File: config.mk
export PLATFORM = ihp-sg13g2
export DESIGN_NAME = mips_mc_control
export DESIGN_NICKNAME = d
export VERILOG_FILES = /design/src/rtl/mips_mc_control.sv
export SDC_FILE = /design/constraint.sdc
export NUM_CORES = 1
export LEC_CHECK = 0
export BUFFER_PORTS_ARGS = -buffer_cell sg13g2_buf_2
export CORE_AREA = 17 17 80 83
export DETAILED_ROUTE_END_ITERATION = 10
export DIE_AREA = 0 0 97 100
export GPL_TIMING_DRIVEN = 0
export HOLD_SLACK_MARGIN = 0.08
export PLACE_DENSITY = 0.82
export SYNTH_ARGS = -nofsm -noshare
export SYNTH_HDL_FRONTEND = slang
export SYNTH_SLANG_ARGS = --single-unit
File: constraint.sdc
create_clock -name clk -period 1.8 [get_ports clk]
set_input_delay 0.09 -clock clk [delete_from_list [all_inputs] [get_ports clk]]
set_output_delay 0.09 -clock clk [all_outputs]
set_load 0.03 [all_outputs]
File: src/rtl/mips_mc_control.sv
// Multicycle MIPS control FSM: sequences fetch/decode/execute/memory/writeback
// and drives datapath selects. Optional macro ILLEGAL_TRAP_EN makes illegal ops halt.
module mips_mc_control #(
  parameter logic [3:0] RESET_STATE  = 4'd0,
  parameter int         MEM_WAIT_MAX = 15
) (
  input  logic       clk,
  input  logic       reset_n,
  input  logic [5:0] op,
  input  logic [5:0] funct,
  input  logic       zero,
  input  logic       memReady,
  output logic [2:0] aluControl,
  output logic       aluSrcA,
  output logic [1:0] aluSrcB,
  output logic       immZeroExt,
  output logic [1:0] pcSrc,
  output logic       pcEn,
  output logic       iorD,
  output logic       memRead,
  output logic       memWrite,
  output logic       irWrite,
  output logic       regWrite,
  output logic       regDst,
  output logic       memToReg,
  output logic       memTimeout,
  output logic       halted,
  output logic [3:0] state
);

  typedef enum logic [3:0] {
    FETCH    = 4'd0,
    DECODE   = 4'd1,
    MEMADR   = 4'd2,
    MEMRD    = 4'd3,
    MEMWB    = 4'd4,
    MEMWR    = 4'd5,
    RTYPE_EX = 4'd6,
    ALUWB    = 4'd7,
    BRANCH   = 4'd8,
    IMM_EX   = 4'd9,
    IMM_WB   = 4'd10,
    JUMP     = 4'd11,
    ILLEGAL  = 4'd12
  } stateT;

  localparam int CW = (MEM_WAIT_MAX > 1) ? $clog2(MEM_WAIT_MAX) : 1;
  localparam logic [CW-1:0] LIMIT = CW'((MEM_WAIT_MAX > 0) ? MEM_WAIT_MAX - 1 : 0);

  stateT         r_state;
  stateT         w_nextState;
  logic [CW-1:0] r_waitCnt;
  logic          w_waiting;
  logic          w_timeoutHit;
  logic          w_functOk;
  logic [2:0]    w_functAlu;

  always_ff @(posedge clk) begin
    if (!reset_n) r_state <= stateT'(RESET_STATE);
    else          r_state <= w_nextState;
  end

  // Count consecutive stalled memory cycles; the pulse fires on the limit-th one.
  assign w_waiting    = ((r_state == FETCH) || (r_state == MEMRD) || (r_state == MEMWR)) && !memReady;
  assign w_timeoutHit = (MEM_WAIT_MAX != 0) && w_waiting && (r_waitCnt == LIMIT);

  always_ff @(posedge clk) begin
    if (!reset_n)          r_waitCnt <= '0;
    else if (!w_waiting)   r_waitCnt <= '0;
    else if (w_timeoutHit) r_waitCnt <= '0;
    else                   r_waitCnt <= r_waitCnt + CW'(1);
  end

  assign memTimeout = w_timeoutHit && reset_n;
  assign state      = r_state;

`ifdef ILLEGAL_TRAP_EN
  assign halted = (r_state == ILLEGAL);
`else
  assign halted = 1'b0;
`endif

  always_comb begin
    w_functOk  = 1'b1;
    w_functAlu = 3'd0;
    case (funct)
      6'h20:   w_functAlu = 3'd0;
      6'h22:   w_functAlu = 3'd1;
      6'h24:   w_functAlu = 3'd2;
      6'h25:   w_functAlu = 3'd3;
      6'h27:   w_functAlu = 3'd4;
      6'h2A:   w_functAlu = 3'd5;
      6'h00:   w_functAlu = 3'd6;
      6'h02:   w_functAlu = 3'd7;
      default: w_functOk  = 1'b0;
    endcase
  end

  always_comb begin
    w_nextState = r_state;
    case (r_state)
      FETCH:    if (memReady) w_nextState = DECODE;
      DECODE: begin
        case (op)
          6'h23, 6'h2B:        w_nextState = MEMADR;
          6'h00:               w_nextState = RTYPE_EX;
          6'h04, 6'h05:        w_nextState = BRANCH;
          6'h08, 6'h0C, 6'h0D: w_nextState = IMM_EX;
          6'h02:               w_nextState = JUMP;
          default:             w_nextState = ILLEGAL;
        endcase
      end
      MEMADR:   w_nextState = (op == 6'h23) ? MEMRD : MEMWR;
      MEMRD:    if (memReady) w_nextState = MEMWB;
      MEMWR:    if (memReady) w_nextState = FETCH;
      RTYPE_EX: w_nextState = w_functOk ? ALUWB : ILLEGAL;
      IMM_EX:   w_nextState = IMM_WB;
`ifdef ILLEGAL_TRAP_EN
      ILLEGAL:  w_nextState = ILLEGAL;
`else
      ILLEGAL:  w_nextState = FETCH;
`endif
      default:  w_nextState = FETCH;
    endcase
  end

  always_comb begin
    aluControl = 3'd0;
    aluSrcA    = 1'b0;
    aluSrcB    = 2'b00;
    immZeroExt = 1'b0;
    pcSrc      = 2'b00;
    pcEn       = 1'b0;
    iorD       = 1'b0;
    memRead    = 1'b0;
    memWrite   = 1'b0;
    irWrite    = 1'b0;
    regWrite   = 1'b0;
    regDst     = 1'b0;
    memToReg   = 1'b0;
    case (r_state)
      FETCH: begin
        memRead = 1'b1;
        aluSrcB = 2'b01;
        irWrite = memReady;
        pcEn    = memReady;
      end
      DECODE:   aluSrcB = 2'b11;
      MEMADR: begin
        aluSrcA = 1'b1;
        aluSrcB = 2'b10;
      end
      MEMRD: begin
        memRead = 1'b1;
        iorD    = 1'b1;
      end
      MEMWB: begin
        memToReg = 1'b1;
        regWrite = 1'b1;
      end
      MEMWR: begin
        memWrite = 1'b1;
        iorD     = 1'b1;
      end
      RTYPE_EX: begin
        aluSrcA    = 1'b1;
        aluControl = w_functAlu;
      end
      ALUWB: begin
        regDst   = 1'b1;
        regWrite = 1'b1;
      end
      BRANCH: begin
        aluSrcA    = 1'b1;
        aluControl = 3'd1;
        pcSrc      = 2'b01;
        pcEn       = (op == 6'h04) ? zero : !zero;
      end
      IMM_EX: begin
        aluSrcA = 1'b1;
        aluSrcB = 2'b10;
        if (op == 6'h0C) begin
          aluControl = 3'd2;
          immZeroExt = 1'b1;
        end else if (op == 6'h0D) begin
          aluControl = 3'd3;
          immZeroExt = 1'b1;
        end
      end
      IMM_WB:   regWrite = 1'b1;
      JUMP: begin
        pcSrc = 2'b10;
        pcEn  = 1'b1;
      end
      default: ;
    endcase
    // Reset aborts any in-flight access or write in the same cycle.
    if (!reset_n) begin
      pcEn     = 1'b0;
      irWrite  = 1'b0;
      regWrite = 1'b0;
      memRead  = 1'b0;
      memWrite = 1'b0;
    end
  end

endmodule
==> flow_summary.json, run 1 <==
{
  "status": "complete, no violations",
  "initial_core_util": 0.465,
  "hold_end": "state[1]",
  "drv_fanout": 0,
  "drt-total-wl_um": 4210,
  "grt_max_degree": 9,
  "htreeDepth": 1,
  "wl_metal2_um": 2350,
  "drtIter0Drc": 98,
  "cts_tree": "built",
  "grt_first_pass_wirelength_um": 6690,
  "drive_above_1_share": 0.270,
  "min_path_type": "input pin to register",
  "cts_root_buf": "buf_2",
  "row_count": 16,
  "place_hpwl_um": 3560,
  "leakage_uw": 0.107,
  "dieHeight_um": 100,
  "finalCritPeriodShare": 0.778,
  "hold_path_depth": 3,
  "worstRegToRegCells": 6,
  "drc": 0,
  "synth_top_cell_by_area": "dfrbpq_1",
  "wl_per_cell_um": 21.5,
  "worst_slack_ns": 0.400,
  "fin_tns_setup_ns": 0,
  "whs_ns": 0.137,
  "cp_cell_sequence": "buf_4 -> buf_1 -> nand2b_1 -> nor4_1 -> and2_1 -> a21oi_1 -> o21ai_1 -> buf_2",
  "timing.slew.headroom": 0.927,
  "grtUsageTotal": 0.0622,
  "grt_pass1_vias": 1162,
  "yosysWarnings": 1,
  "hold_buffers": 0,
  "pwr_density_cell_nw_per_um2": 559,
  "min_period_ns": 1.40,
  "finalSetupViolations": 0,
  "worstSkewPairLatency_ns": 0.15,
  "die_area_um2": 9700,
  "route.metal3.wl_um": 1800,
  "post-place-ws_ns": 0.573,
  "first_pass_iters": 4,
  "cp.required_ns": 1.71,
  "rr_startpoint": "state[1]",
  "startpoint": "state[1]",
  "worst_pin_slew_ns": 0.182,
  "cts.sinks": 8,
  "fmax_mhz": 714,
  "arrival_ns": 1.31,
  "gp_congestion": 0.547,
  "viasPerCell": 5.86,
  "overflow": 0,
  "critPathBufInv": 3,
  "cp-start-kind": "register",
  "ys_ff_latch": 8,
  "fill_cells": 233,
  "finalHoldViolCount": 0,
  "ys_seq_area_frac": 0.223,
  "nets": 214,
  "synth_area_per_cell_um2": 12.1,
  "path_class": "register to primary output",
  "cts_made_buffers": 3,
  "cp-end-kind": "primary output",
  "slowest_stage": "dfrbpq_1",
  "cap_violations": 0,
  "rr_endpoint": "state[1]",
  "core-area_um2": 3770,
  "antennaDiodeCount": 0,
  "slowest_delay_ns": 0.22,
  "io_buffers": 36,
  "power_uw": 1230,
  "ir_drop_v": 0.00456,
  "io_pins": 39,
  "synth.distinct_cells": 36,
  "antenna_left": 0,
  "antenna_found_initial": 0,
  "min_from": "reset_n",
  "area_growth_pct": 25.1,
  "crit_fanout": 8,
  "die_w_um": 97,
  "cts_resized": 0,
  "ff2ff_setup_slack_ns": 0.63,
  "n_tap_cell": 0,
  "synth_top_area_frac": 0.223,
  "clk_path_buf_depth": 2,
  "synthFlopType": "dfrbpq_1",
  "vias": 1149,
  "syn_area_um2": 1760,
  "cts_setup_buffers": 0,
  "drv_slew": 0,
  "rsz0062_at_grt": "no",
  "crit_family": "simple AND/OR/NAND/NOR gates",
  "synthCells": 145,
  "synth.area.top_cells": "dfrbpq_1, nor2_1, a21oi_1",
  "metal4_length_um": 63,
  "cts.clk_slew.worst_paths_ns": 0.05,
  "skew_ns": 0.000336
}
==> placed cells by master, fill, tap and decap left out, types with 2 or more instances in the layout <==
cell type,Yosys,final
buf_2,3,42
nor2_1,17,17
a21oi_1,13,13
nand2b_1,11,11
nor2b_1,10,10
nor3_1,8,8
o21ai_1,8,8
dfrbpq_1,8,8
tiehi,1,8
inv_1,7,7
nand3_1,6,6
nand2_1,6,6
buf_1,1,6
or2_1,4,4
and2_1,4,4
a22oi_1,4,4
a221oi_1,4,4
nor4_1,3,3
xnor2_1,3,3
nand4_1,3,3
buf_4,2,2
nor3_2,2,2
and4_1,2,2
a21o_1,2,2
or4_1,2,2
==> metrics by stage <==
stage          instances  cell area [µm²]   util
2_1_floorplan        152             1810      -
3_3_place_gp         188             2130  0.565
3_5_place_dp         193             2170  0.575
4_1_cts              196             2200  0.582
5_1_grt              196             2200  0.582
6_report             196             2200  0.582
==> cells by family after synthesis <==
logic type                Yosys count  synth area share
other                               2           0.00827
buffers and inverters              14            0.0837
muxes                               1            0.0103
xor gates and xnor gates            3            0.0248
AOI/OAI and AO/OA                  32             0.189
DFF                                 8             0.223
and+or+nand+nor                    85             0.461
==> metal layers <==
layer	part of all wire	global-route usage	vias to the layer above
Metal1	-	-	607
Metal2	0.56	0.167	527
Metal3	0.43	0.0930	15
Metal4	0.015	0	0
Metal5	0	0	-
==> worst max path at each step <==
| stage | to | cells past startpoint |
|---|---|---|
| 2_1_floorplan | memTimeout | 5 |
| 3_3_place_gp | memTimeout | 6 |
| 3_5_place_dp | aluControl[0] | 8 |
| 4_1_cts | aluControl[0] | 8 |
| 5_1_grt | aluControl[0] | 8 |
| 6_report | aluControl[0] | 8 |
==> flip-flops by register name, summed over array words and instances, names as in the netlist <==
| name | count |
|---|---|
| state | 4 |
| r_waitCnt | 4 |
==> synth_stat cells (all sizes together), types with 5 or more instances <==
cell / instances
nor2: 17
a21oi: 14
nand2b: 12
nor2b: 11
nor3: 10
dfrbpq: 8
o21ai: 8
buf: 7
inv: 7
nand2: 7
nand3: 6
and2: 5
==> layout make-up <==
class / instances / area [µm²] / share of cell area
Buffer: 7 / 109 / 0.0495
Clock buffer: 3 / 27.2 / 0.0124
Inverter: 7 / 38.1 / 0.0173
Multi-Input combinational cell: 121 / 1200 / 0.547
Sequential cell: 8 / 392 / 0.178
Tie cell: 9 / 65.3 / 0.0297
Timing Repair Buffer: 41 / 363 / 0.165
==> worst register-to-register path, delay by kind of cell (launching register included) <==
kind / cells / stage delay [ns]
buffers and inverters: 3 / 0.41
flip-flops: 1 / 0.24
AO/OA/AOI/OAI: 2 / 0.20
AND/OR/NAND/NOR: 1 / 0.18
==> where the power goes <==
group / switching [µW] / internal [µW]
Clock: 35.9 / 32.9
Combinational: 482 / 326
Sequential: 45.4 / 306
Total: 564 / 665
(Power assumes the default switching activity.)
==> run 2: changes to the inputs <==
- PLACE_DENSITY: 0.82 -> 0.85
- clock period: 1.8 -> 1.2 ns (I/O delays scaled with it)
==> run 2 against run 1 <==
Compared with the run above: die area unchanged; critical endpoint unchanged; highest routed layer unchanged; largest power group unchanged; sequential power is 53% higher; combinational power up 89%.
==> flow_summary.json, run 2 (same netlist as run 1, synthesis figures left out) <==
{
  "wl_per_cell_um": 22.6,
  "finalCritPeriodShare": 0.964,
  "cp-end-kind": "primary output",
  "cp.required_ns": 1.14,
  "hold_buffers": 0,
  "antennaDiodeCount": 0,
  "grtUsageTotal": 0.0657,
  "drc": 0,
  "route.metal3.wl_um": 1870,
  "final_common_cell": "buf_2",
  "htreeDepth": 1,
  "cp_cell_sequence": "buf_8 -> buf_16 -> nand2b_2 -> nor4_2 -> and2_2 -> a21oi_2 -> o21ai_1 -> buf_2",
  "grt_max_degree": 9,
  "area_growth_pct": 42.7,
  "worst_pin_slew_ns": 0.195,
  "io_buffers": 36,
  "rr_startpoint": "state[0]",
  "nets": 232,
  "n_tap_cell": 0,
  "min_path_type": "input pin to register",
  "timing.slew.headroom": 0.922,
  "overflow": 0,
  "cts_root_buf": "buf_2",
  "ff2ff_setup_slack_ns": 0.06,
  "skew_ns": 0.00673,
  "startpoint": "state[1]",
  "whs_ns": 0.115,
  "arrival_ns": 1.10,
  "min_period_ns": 1.16,
  "ir_drop_v": 0.0144,
  "place_area_um2": 2170,
  "gp_congestion": 0.497,
  "drt-total-wl_um": 4830,
  "metal4_length_um": 391,
  "path_depth": 8,
  "leakage_uw": 0.0963,
  "fin_area_um2": 2510,
  "row_count": 16,
  "wl_metal2_um": 2560,
  "cts.sinks": 8,
  "multi_input_area_um2": 1260,
  "dieHeight_um": 100,
  "clk_path_buf_depth": 2,
  "layout_common_cells": "buf_2, buf_1, nor2_1, a21oi_1",
  "drive_above_1_share": 0.341,
  "pwr_density_cell_nw_per_um2": 868,
  "crit_fanout": 7,
  "die_w_um": 97,
  "rr_endpoint": "state[0]",
  "grt_pass1_vias": 1152,
  "fmax_mhz": 864,
  "worstSkewPairLatency_ns": 0.16,
  "first_pass_iters": 4,
  "io_pins": 39,
  "power_uw": 2170,
  "rsz0062_at_grt": "yes",
  "worstRegToRegCells": 7,
  "slowest_delay_ns": 0.21,
  "place_hpwl_um": 3690,
  "viasPerCell": 6.06,
  "antenna_left": 0,
  "critPathBufInv": 3,
  "crit_family": "simple AND/OR/NAND/NOR gates",
  "final_cells": 214,
  "cts_made_buffers": 3,
  "initial_core_util": 0.465,
  "core-area_um2": 3770,
  "cap_violations": 0,
  "fill_cells": 203,
  "drv_slew": 0,
  "utilization": 0.664,
  "setup.worst_path.end": "aluControl[0]",
  "seq_area_um2": 399,
  "die_area_um2": 9700,
  "status": "complete, no violations",
  "finalSetupViolations": 0,
  "cts.clk_slew.worst_paths_ns": 0.05,
  "drtIter0Drc": 107,
  "drv_fanout": 0,
  "grt_first_pass_wirelength_um": 7020,
  "cts_tree": "built",
  "vias": 1296,
  "slowest_stage": "dfrbpq_2",
  "placed_cells": 193,
  "cp-start-kind": "register",
  "path_class": "register to primary output",
  "antenna_found_initial": 0,
  "finalHoldViolCount": 0
}
==> run 2: changes by cell type in the layout (fill, tap and decap cells not counted), sizes merged <==
cell / before / now
buf: 51 / 69
==> run 2: repair_timing <==
item                                    4_1_cts  5_1_grt
setup buffers                                 4       15
cloned                                        0        0
endpoints found under the setup margin        6        6
gates resized for setup                      13       14
pin swaps                                     1        6
==> run 2: worst min path at each step <==
stage	end	startpoint	cells past startpoint	slack [ns]
after floorplan	state[1]	reset_n	2	0.14
after CTS	state[2]	reset_n	3	0.11
after global routing	state[1]	reset_n	3	0.12
after global placement	state[1]	reset_n	3	0.26
final	state[2]	reset_n	3	0.12
after detailed placement	state[1]	reset_n	3	0.28
==> run 2: worst register-to-register path, delay by kind of cell, from the launching register on <==
family,cells,stage delay (ns)
buffers and inverters,2,0.18
AOI/OAI and AO/OA,2,0.24
and+or+nand+nor,3,0.35
DFF,1,0.22
==> run 2: layout make-up <==
| class | instances | area share |
|---|---|---|
| Buffer | 7 | 0.0529 |
| Clock buffer | 3 | 0.0109 |
| Timing Repair Buffer | 59 | 0.235 |
| Tie cell | 9 | 0.0261 |
| Inverter | 7 | 0.0152 |
| Sequential cell | 8 | 0.159 |
| Multi-Input combinational cell | 121 | 0.501 |
==> run 2: power breakdown <==
group | switching (µW) | internal, µW
clock | 54.6 | 49.3
combinational | 819 | 714
sequential | 67.2 | 470
total | 941 | 1230
==> run 2: stage by stage <==
stage / TNS, ns / worst slack, ns
6_report: 0 / 0.0432
4_1_cts: -0.0335 / -0.0335
2_1_floorplan: 0 / 0.0194
3_3_place_gp: 0 / 0.0940
3_5_place_dp: -0.0410 / -0.0410
5_1_grt: -0.0686 / -0.0329
==> run 2: layer usage <==
layer | global-route usage | up-vias | part of all wire
Metal5 | 0 | - | 0
Metal3 | 0.0893 | 70 | 0.39
Metal2 | 0.189 | 581 | 0.53
Metal1 | - | 645 | -
Metal4 | 0 | 0 | 0.081
